==> src/rtl/keys_debounce_ev_if.sv <==
// Key front-end bundle: raw pad levels in, debounced level and one-cycle
// event pulses out.
//   input_keys  : raw pad levels, asynchronous to the consumer clock
//   key_level   : debounced state, 1 = pressed
//   key_press   : one-cycle pulse per accepted press
//   key_release : one-cycle pulse per accepted release
//   key_long    : one-cycle pulse once a press has lasted the long-press time
//   key_repeat  : one-cycle auto-repeat pulse while held after key_long
// master = the debounce block, slave = the pad source / event consumer.
interface keys_debounce_ev_if #(
    parameter int N = 4
);
    logic [N-1:0] input_keys;
    logic [N-1:0] key_level;
    logic [N-1:0] key_press;
    logic [N-1:0] key_release;
    logic [N-1:0] key_long;
    logic [N-1:0] key_repeat;

    modport master (
        input  input_keys,
        output key_level,
        output key_press,
        output key_release,
        output key_long,
        output key_repeat
    );

    modport slave (
        output input_keys,
        input  key_level,
        input  key_press,
        input  key_release,
        input  key_long,
        input  key_repeat
    );
endinterface

==> src/rtl/keys_debounce_ev.sv <==
// N-channel push-button front end: 2-flop synchroniser, polarity
// normalisation, stability-window debounce, and press/release/long/repeat
// one-cycle event generation. Channels share nothing.
//   clk   : system clock, rising edge
//   rst_n : asynchronous active-low reset
//   kif   : keys_debounce_ev_if master modport (pads in, level/events out)
module keys_debounce_ev #(
    parameter int N          = 4,
    parameter int ACTIVE_LOW = 1,
    parameter int CNT_MAX    = 1_000_000,
    parameter int LONG_MAX   = 50_000_000,
    parameter int REPEAT_EN  = 1,
    parameter int REPEAT_MAX = 10_000_000
) (
    input  logic               clk,
    input  logic               rst_n,
    keys_debounce_ev_if.master kif
);
    localparam int CW = $clog2(CNT_MAX + 1);
    localparam int LW = $clog2(LONG_MAX + 1);
    localparam int RW = $clog2(REPEAT_MAX + 1);

    // Pad level when released; XOR with it gives pressed = 1.
    localparam logic PAD_INV = (ACTIVE_LOW != 0);

    localparam logic [CW-1:0] CNT_LAST  = CW'(CNT_MAX - 1);
    localparam logic [LW-1:0] LONG_LAST = LW'(LONG_MAX - 1);
    localparam logic [LW-1:0] LONG_DONE = LW'(LONG_MAX);
    localparam logic [RW-1:0] REP_LAST  = RW'(REPEAT_MAX - 1);

    typedef enum logic {
        ST_IDLE,
        ST_HOLD
    } hold_st_e;

    logic [N-1:0] level_v;
    logic [N-1:0] press_v;
    logic [N-1:0] release_v;
    logic [N-1:0] long_v;
    logic [N-1:0] repeat_v;

    for (genvar g = 0; g < N; g++) begin : g_ch
        logic            sync1_q, sync2_q;
        logic            sample;
        logic [CW-1:0]   cnt_q, cnt_d;
        logic            level_q, level_d;
        logic            press_q, release_q;
        logic            toggle, press_ev, release_ev;
        hold_st_e        st_q;
        logic [LW-1:0]   hold_q;
        logic [RW-1:0]   rep_q;
        logic            long_q, repeat_q;

        assign sample = sync2_q ^ PAD_INV;

        // Counter only ever reaches CNT_MAX-1; the cycle it would hit
        // CNT_MAX is the toggle cycle and it clears instead.
        always_comb begin
            cnt_d  = '0;
            toggle = 1'b0;
            if (sample != level_q) begin
                if (cnt_q == CNT_LAST) begin
                    toggle = 1'b1;
                end else begin
                    cnt_d = cnt_q + 1'b1;
                end
            end
        end

        assign level_d    = level_q ^ toggle;
        assign press_ev   = toggle & ~level_q;
        assign release_ev = toggle &  level_q;

        always_ff @(posedge clk or negedge rst_n) begin
            if (!rst_n) begin
                sync1_q   <= PAD_INV;
                sync2_q   <= PAD_INV;
                cnt_q     <= '0;
                level_q   <= 1'b0;
                press_q   <= 1'b0;
                release_q <= 1'b0;
            end else begin
                sync1_q   <= kif.input_keys[g];
                sync2_q   <= sync1_q;
                cnt_q     <= cnt_d;
                level_q   <= level_d;
                press_q   <= press_ev;
                release_q <= release_ev;
            end
        end

        // Hold FSM reacts to the same-cycle release event, so a release
        // landing on a due long/repeat pulse suppresses that pulse.
        always_ff @(posedge clk or negedge rst_n) begin
            if (!rst_n) begin
                st_q     <= ST_IDLE;
                hold_q   <= '0;
                rep_q    <= '0;
                long_q   <= 1'b0;
                repeat_q <= 1'b0;
            end else begin
                long_q   <= 1'b0;
                repeat_q <= 1'b0;
                case (st_q)
                    ST_IDLE: begin
                        if (press_ev) begin
                            st_q   <= ST_HOLD;
                            hold_q <= '0;
                            rep_q  <= '0;
                        end
                    end
                    ST_HOLD: begin
                        if (release_ev) begin
                            st_q   <= ST_IDLE;
                            hold_q <= '0;
                            rep_q  <= '0;
                        end else if (hold_q != LONG_DONE) begin
                            if (hold_q == LONG_LAST) begin
                                long_q <= 1'b1;
                            end
                            hold_q <= hold_q + 1'b1;
                        end else if (REPEAT_EN != 0) begin
                            if (rep_q == REP_LAST) begin
                                repeat_q <= 1'b1;
                                rep_q    <= '0;
                            end else begin
                                rep_q <= rep_q + 1'b1;
                            end
                        end
                    end
                    default: st_q <= ST_IDLE;
                endcase
            end
        end

        assign level_v[g]   = level_q;
        assign press_v[g]   = press_q;
        assign release_v[g] = release_q;
        assign long_v[g]    = long_q;
        assign repeat_v[g]  = repeat_q;
    end

    assign kif.key_level   = level_v;
    assign kif.key_press   = press_v;
    assign kif.key_release = release_v;
    assign kif.key_long    = long_v;
    assign kif.key_repeat  = repeat_v;
endmodule

==> src/flat_wrapper.sv <==
// flat-port wrapper written by rule: the top's interface ports become plain ports
module keys_debounce_ev_flat 
#(
    parameter int N          = 4,
    parameter int ACTIVE_LOW = 1,
    parameter int CNT_MAX    = 1_000_000,
    parameter int LONG_MAX   = 50_000_000,
    parameter int REPEAT_EN  = 1,
    parameter int REPEAT_MAX = 10_000_000
)
  (clk, rst_n, kif_input_keys, kif_key_level, kif_key_press, kif_key_release, kif_key_long, kif_key_repeat);
  keys_debounce_ev_if #(.N(N)) kif_i ();
  input  logic clk;
  input  logic rst_n;
  input wire logic [$bits(kif_i.input_keys)-1:0] kif_input_keys;
  output wire logic [$bits(kif_i.key_level)-1:0] kif_key_level;
  output wire logic [$bits(kif_i.key_press)-1:0] kif_key_press;
  output wire logic [$bits(kif_i.key_release)-1:0] kif_key_release;
  output wire logic [$bits(kif_i.key_long)-1:0] kif_key_long;
  output wire logic [$bits(kif_i.key_repeat)-1:0] kif_key_repeat;
  assign kif_i.input_keys = kif_input_keys;
  assign kif_key_level = kif_i.key_level;
  assign kif_key_press = kif_i.key_press;
  assign kif_key_release = kif_i.key_release;
  assign kif_key_long = kif_i.key_long;
  assign kif_key_repeat = kif_i.key_repeat;
  keys_debounce_ev #(.N(N), .ACTIVE_LOW(ACTIVE_LOW), .CNT_MAX(CNT_MAX), .LONG_MAX(LONG_MAX), .REPEAT_EN(REPEAT_EN), .REPEAT_MAX(REPEAT_MAX)) u_core (.clk(clk), .rst_n(rst_n), .kif(kif_i));
endmodule
==> config.mk <==
export PLATFORM = asap7
export DESIGN_NAME = keys_debounce_ev_flat
export DESIGN_NICKNAME = d
export VERILOG_FILES = /design/src/rtl/keys_debounce_ev_if.sv /design/src/rtl/keys_debounce_ev.sv /design/src/flat_wrapper.sv
export SDC_FILE = /design/constraint.sdc
export NUM_CORES = 1
export LEC_CHECK = 0
export BUFFER_PORTS_ARGS = -buffer_cell BUFx2_ASAP7_75t_R
export CAP_MARGIN = 20
export CORE_ASPECT_RATIO = 1.75
export CORE_UTILIZATION = 57
export CORNER = BC
export DETAILED_ROUTE_END_ITERATION = 12
export PLACE_DENSITY = 0.78
export SYNTH_ARGS = -nofsm -noshare
export SYNTH_HDL_FRONTEND = slang
export SYNTH_SLANG_ARGS = --single-unit
==> constraint.sdc <==
# times in ps, capacitances in fF
create_clock -name clk -period 270 [get_ports clk]
set_clock_uncertainty 10 [all_clocks]
set_input_delay 27 -clock clk [delete_from_list [all_inputs] [get_ports clk]]
set_output_delay 27 -clock clk [all_outputs]
set_load 5 [all_outputs]
==> results.ini, run 1 <==
[global_routing]
grt_pass1_vias=19452
grt_max_degree=56
grt_first_pass_wirelength_mm=9.07
grt_use_total=0.114
grt-ovfl-total=0

[layout]
antenna_cells=0
nNetsFinal=2491
drive_gt1_frac=0.248
nFillCells=2453
area_growth_pct=15.8
final_cell_count_no_fill=2710
final_cell_mix=DFFASRHQNx1, TIEHIx1, INVx1, BUFx3, OR3x1

[cts]
clk_pin_slew_worst_paths_ps=21
cts_tree=done
root_buffer=BUFx8
cts_buffer_depth=3
htreeDepth=1
cts_buffers=17
cts_num_sinks=312
clkLatencyLatePin_ps=69

[min_path]
hp-start=kif_input_keys[3]
min_path_type=input pin to register
worstHoldEndpoint=u_core.g_ch[3].sync1_q$_DFF_PN1_
hold_depth=6

[detailed_routing]
wl_m2_mm=1.73
vias=20820
wl_m4_um=385
vias_per_cell=7.68
wirelength_mm=5.56
dr.pass1.iters=4
route.detailed.drc=0
avgRoutedWirePerCell_um=2.05
wl_m3_mm=3.35
drt_iter0_markers=570
drtAntennaViolNets=0

[sta]
grt_setup_unrepaired=false
hold-worst-slack_ps=1.03
fmax_mhz=3750
tightest_slew_ps=129
max_slew_margin=0.596
post-route-period-util=0.988
min_period_ps=267
setup_viol=0
slew_viol_final=0
hold_viol_final=0

[worst_setup_path]
cp-start-kind=register
r2r-start=u_core.g_ch[1].hold_q[18]$_DFFE_PN0P_
reg2reg_slack_ps=3
worstPathRequired_ps=311
timing.reg2reg.worst_path_depth=7
path_max_fanout=6
arrival_ps=308
setup.worst_path.class=register to register
crit_path_end_kind=register
r2r-end=u_core.g_ch[1].rep_q[10]$_DFFE_PN0P_

[outcome]
status=finished clean

[placement]
place_inst=2641
place_congestion=0.599
place_hpwl_mm=4.05
io_buffers=25

[power]
p_int_w=0.00169
p_sw_w=0.000742
power_density_mw_per_mm2=7620
ir_drop_uv=11200
pwr-share-seq=0.398
leakage_nw=175
p_comb_frac=0.055
swShare=0.305
clkPwrFrac=0.547

[flow_run]
maxCapViolations=0

[floorplanning]
core_area_um2=479
die_h_um=31.1
dieArea_um2=579
die_x_um=18.6
io_pins=26
start_util=0.576
rows=107

[logic_synthesis]
yosysWarnings=1
synth_seq_cells=312
synth_top_area_frac=0.429
yosys_most_used_dff=DFFASRHQNx1
syn_avg_cell_area_um2=0.139
yosysTopAreaCell=DFFASRHQNx1
ys_seq_area_frac=0.429
netlist_instances=1985
synthArstFlopShare=1.00
ys_types=41
synthTopCellsByArea=DFFASRHQNx1, OR3x1, OAI21x1, OR4x1, AND3x1
synth_area_um2=276

state kept, by name (all words and copies together), names as in the netlist:
register / flops
u_core.g_ch.cnt_q: 80
u_core.g_ch.hold_q: 104
u_core.g_ch.level_q: 4
u_core.g_ch.long_q: 4
u_core.g_ch.press_q: 4
u_core.g_ch.release_q: 4
u_core.g_ch.rep_q: 96
u_core.g_ch.repeat_q: 4
u_core.g_ch.st_q: 4
u_core.g_ch.sync1_q: 4
u_core.g_ch.sync2_q: 4
worst max path at each step:
stage	start	to	slack (ps)	cells after the start
after floorplan	u_core.g_ch[1].cnt_q[0]$_DFF_PN0_	u_core.g_ch[1].cnt_q[18]$_DFF_PN0_	-5	7
after global placement	u_core.g_ch[2].rep_q[4]$_DFFE_PN0P_	u_core.g_ch[2].rep_q[23]$_DFFE_PN0P_	-0.9	6
after detailed placement	u_core.g_ch[2].rep_q[4]$_DFFE_PN0P_	u_core.g_ch[2].rep_q[23]$_DFFE_PN0P_	-6	6
after CTS	u_core.g_ch[0].hold_q[15]$_DFFE_PN0P_	u_core.g_ch[0].hold_q[10]$_DFFE_PN0P_	0.8	6
after global routing	u_core.g_ch[2].cnt_q[3]$_DFF_PN0_	u_core.g_ch[2].rep_q[22]$_DFFE_PN0P_	0.5	7
final	u_core.g_ch[1].hold_q[18]$_DFFE_PN0P_	u_core.g_ch[1].rep_q[10]$_DFFE_PN0P_	3	7
stage by stage:
step	power, W	setup TNS [ps]	setup slack [ps]	area (um^2)	util
final	0.00243	0	3.31	319	0.666
after global routing	0.00250	0	0.540	319	0.666
after CTS	0.00244	0	0.815	318	0.664
after detailed placement	0.00112	-7.83	-5.89	309	0.644
after global placement	0.00112	-0.947	-0.947	309	0.644
after floorplan	0.00106	-9.51	-4.61	290	-
critical path, stage by stage, from the launching register on:
cell and delay (ps):
DFFASRHQNx1 46, AND4x1 24, AND5x1 36, AND5x1 38
BUFx3 18, AND4x1 39, AO21x1 19, OA31x2 20
metal layers:
layer	share of wire	track usage
M2	0.31	0.232
M3	0.60	0.285
M4	0.069	0.0102
M5	0.017	0.0181
M6	0	0
M7	0	0
cell families after synthesis:
logic type	Yosys count	synth area share
simple gates	869	0.301
compound gates	442	0.188
buf+inv	335	0.0676
flops	312	0.429
xor+xnor	26	0.0151
other cells	1	0.000159
power by group through the flow:
stage               logic [W]  clock network (W)  registers, W
finish               0.000133            0.00133      0.000968
global route         0.000143            0.00138      0.000967
CTS                  0.000132            0.00134      0.000970
detailed placement   0.000124                  0      0.000995
global placement     0.000122                  0      0.000995
floorplan           0.0000656                  0      0.000998
cell usage after synthesis (all sizes together), types with 15 or more instances:
master	count
AO221	25
AND4	41
NOR3	15
BUF	114
AOI22	18
NOR2	82
OA21	83
AND3	121
OR3	156
OR5	62
AO32	19
AOI21	39
NAND2	98
AO21	94
AND5	35
OA211	20
OR2	71
INV	221
DFFASRHQN	312
OR4	104
AO22	20
OAI21	93
AND2	75
timing repair:
item / 4_1_cts / 5_1_grt
setup buffers: 5 / 8
gates cloned: 0 / 2
pin swaps: 2 / 5
setup endpoints to repair: 10 / 44
hold buffers: 24 / 0
resized for setup: 1 / 6
hold endpoints to repair: 279 / 0
area by class of cell:
cell class | instances | area [um^2] | area share
clock buffers | 25 | 6.50 | 0.0204
clock inverters | 5 | 0.612 | 0.00192
inverters | 221 | 9.68 | 0.0303
multi-input cells | 1339 | 139 | 0.436
flip-flops and latches | 312 | 118 | 0.371
well taps | 214 | 6.24 | 0.0196
tie cells | 312 | 13.6 | 0.0428
repair buffers | 282 | 24.9 | 0.0781
Note: power is estimated with default switching activity, not from simulation.
==> inputs of run 2 (changes only) <==
- BUFFER_PORTS_ARGS: -buffer_cell BUFx2_ASAP7_75t_R -> default
- CORE_UTILIZATION: 57 -> 58
- CTS_CLUSTER_SIZE: default -> 14
- DONT_BUFFER_PORTS: default -> 1
- PLACE_DENSITY: 0.78 -> 0.79
==> results.ini, run 2 (synthesized netlist as in run 1, its figures left out) <==
[outcome]
status=complete, but fails checks
violations=max-slew violations

[worst_setup_path]
crit_start=u_core.g_ch[2].cnt_q[2]$_DFF_PN0_
arrival_ps=319  ; +12 ps
path_cells=OR5x1, OR5x1, OR5x1, AOI21x1, NOR2x1, BUFx6f, OA31x2
cp_common_cell=OR5x1
worstPathRequired_ps=323  ; +12 ps
crit_path_end_kind=register
setup.worst_path.class=register to register
cpPeakStageDelay_ps=49  ; +3 ps
path_max_fanout=13  ; +7
cp_slowest_cell=DFFASRHQNx1
r2r-start=u_core.g_ch[2].cnt_q[2]$_DFF_PN0_
cp-start-kind=register

[min_path]
min_path_type=input pin to async pin

[floorplanning]
dieArea_um2=570  ; -1.6%
io_pins=26  ; unchanged
die_h_um=30.8  ; -0.81%
die_x_um=18.5  ; -0.77%
start_util=0.587  ; +0.0112
core_area_um2=470  ; -1.9%
rows=106  ; -0.93%

[cts]
clk_pin_slew_worst_paths_ps=11  ; -10 ps
clkLatencyLatePin_ps=75  ; +6 ps
root_buffer=BUFx8
htreeDepth=1  ; unchanged
cts_tree=done
cts_num_sinks=312  ; unchanged
cts_buffer_depth=3  ; unchanged
cts_buffers=26  ; +9

[layout]
nNetsFinal=2449  ; -1.7%
final_cell_mix=DFFASRHQNx1, TIEHIx1, INVx1, BUFx3, OR3x1
nFillCells=2380  ; -3.0%
antenna_cells=0  ; unchanged
final_cell_count_no_fill=2655  ; -2.0%
largest_reg_flops=104  ; unchanged
reg_top3=u_core.g_ch.hold_q x104, u_core.g_ch.rep_q x96, u_core.g_ch.cnt_q x80
area_growth_pct=14.9
regMostFlops=u_core.g_ch.hold_q
finish.utilization=0.674  ; +0.00783
drive_gt1_frac=0.231  ; -0.0167

[sta]
worst_slack_ps=3.27  ; -0.0403 ps
min_period_ps=267  ; +0.0403 ps
fin_tns_setup_ps=0  ; unchanged
grt_setup_unrepaired=false
post-route-period-util=0.988  ; about the same
fmax_mhz=3750  ; about the same
hold_viol_final=0  ; unchanged
slew_viol_final=47  ; +47
setup_viol=0  ; unchanged
tightest_slew_ps=391  ; +262 ps
max_slew_margin=-0.223  ; -0.819

[detailed_routing]
avgRoutedWirePerCell_um=2.06  ; +0.44%
dr.pass1.iters=4  ; unchanged
drtAntennaViolNets=0  ; unchanged
wirelength_mm=5.47  ; -1.6%
route.detailed.drc=0  ; unchanged
wl_m2_mm=1.69  ; -2.5%
vias_per_cell=7.70  ; +0.25%
vias=20448  ; -1.8%
wl_m3_mm=3.28  ; -2.1%
drt_iter0_markers=569  ; -0.18%
wl_m4_um=396  ; +2.9%

[power]
power_density_mw_per_mm2=8260  ; +8.5%
ir_drop_uv=12200  ; +9.1%
leakage_nw=171  ; -2.0%
total_power_w=0.00262  ; +7.6%

[placement]
dp_slack_ps=3.96  ; +9.85 ps
io_buffers=0  ; -100%
place_hpwl_mm=3.86  ; -4.5%
place_inst=2577  ; -2.4%
place_congestion=0.584  ; -2.5%

[global_routing]
grt_max_degree=177  ; +220%
grt_use_total=0.113  ; -0.00107
grt_pass1_vias=19531  ; +0.41%
grt_first_pass_wirelength_mm=9.00  ; -0.78%
grt-ovfl-total=0  ; unchanged

[flow_run]
maxCapViolations=0  ; unchanged

==> run 2: cell count changes in the layout (fill, tap and decap cells not counted), sizes merged <==
cell / previous run / this run
BUF: 307 / 259
INV: 226 / 221
AND3: 122 / 121
CKINVDC: 0 / 1
==> run 2: repair_timing <==
action / in CTS / in global routing
cloned: 0 / 2
pin swaps: 1 / 5
setup buffers: 3 / 12
hold endpoints to repair: 194 / 0
endpoints found under the setup margin: 2 / 39
hold buffers: 33 / 0
==> run 2: worst max-delay path, delay by kind of cell, from the launching register on <==
family,cells,cell delay (ps)
AND/OR/NAND/NOR,4,141
buffers and inverters,1,18
flip-flops,1,49
AO/OA/AOI/OAI,2,32
==> run 2: layout make-up <==
class / count / area, um^2 / share of cell area
tap: 212 / 6.18 / 0.0195
clock inverter: 1 / 0.350 / 0.00110
clock buffer: 27 / 8.22 / 0.0260
timing repair buffer: 232 / 21.2 / 0.0668
sequential: 312 / 118 / 0.373
tie: 312 / 13.6 / 0.0431
multi-input combinational: 1338 / 139 / 0.440
inverter: 221 / 9.68 / 0.0306
==> run 2: path summary, 6_finish.rpt <==
check	end	slack (ps)	cells after the start
hold reg to reg	u_core.g_ch[0].sync2_q$_DFF_PN1_	22	1
setup reg to reg	u_core.g_ch[2].rep_q[22]$_DFFE_PN0P_	3	7
min in group clk	u_core.g_ch[0].sync1_q$_DFF_PN1_	6	6
max in group asynchronous	u_core.g_ch[1].sync2_q$_DFF_PN1_	64	5
hold / removal	u_core.g_ch[3].hold_q[11]$_DFFE_PN0P_	2	5
setup / recovery	u_core.g_ch[2].rep_q[22]$_DFFE_PN0P_	3	7
==> run 2: layer usage <==
metal / part of all wire / global-route usage / up-vias
M6: 0.00018 / 0 / 3
M4: 0.072 / 0.0116 / 102
M3: 0.60 / 0.281 / 1104
M5: 0.019 / 0.0196 / 3
M7: 0.00055 / 0.000581 / -
M2: 0.31 / 0.227 / 11509
M1: - / - / 7727
==> run 2: power by group <==
| group | switching, W | internal (W) | leakage, nW |
|---|---|---|---|
| clock | 0.000644 | 0.000868 | 8.40 |
| sequential | 0.00000619 | 0.000968 | 31.2 |
| combinational | 0.0000981 | 0.0000327 | 131 |
| total | 0.000748 | 0.00187 | 171 |
==> run 2: metrics by stage <==
step | area, um^2 | hold slack [ps]
after floorplan | 290 | -8.79
after global placement | 304 | 7.07
after detailed placement | 304 | 7.07
after CTS | 315 | 0.649
after global routing | 317 | 2.88
final | 317 | 1.68
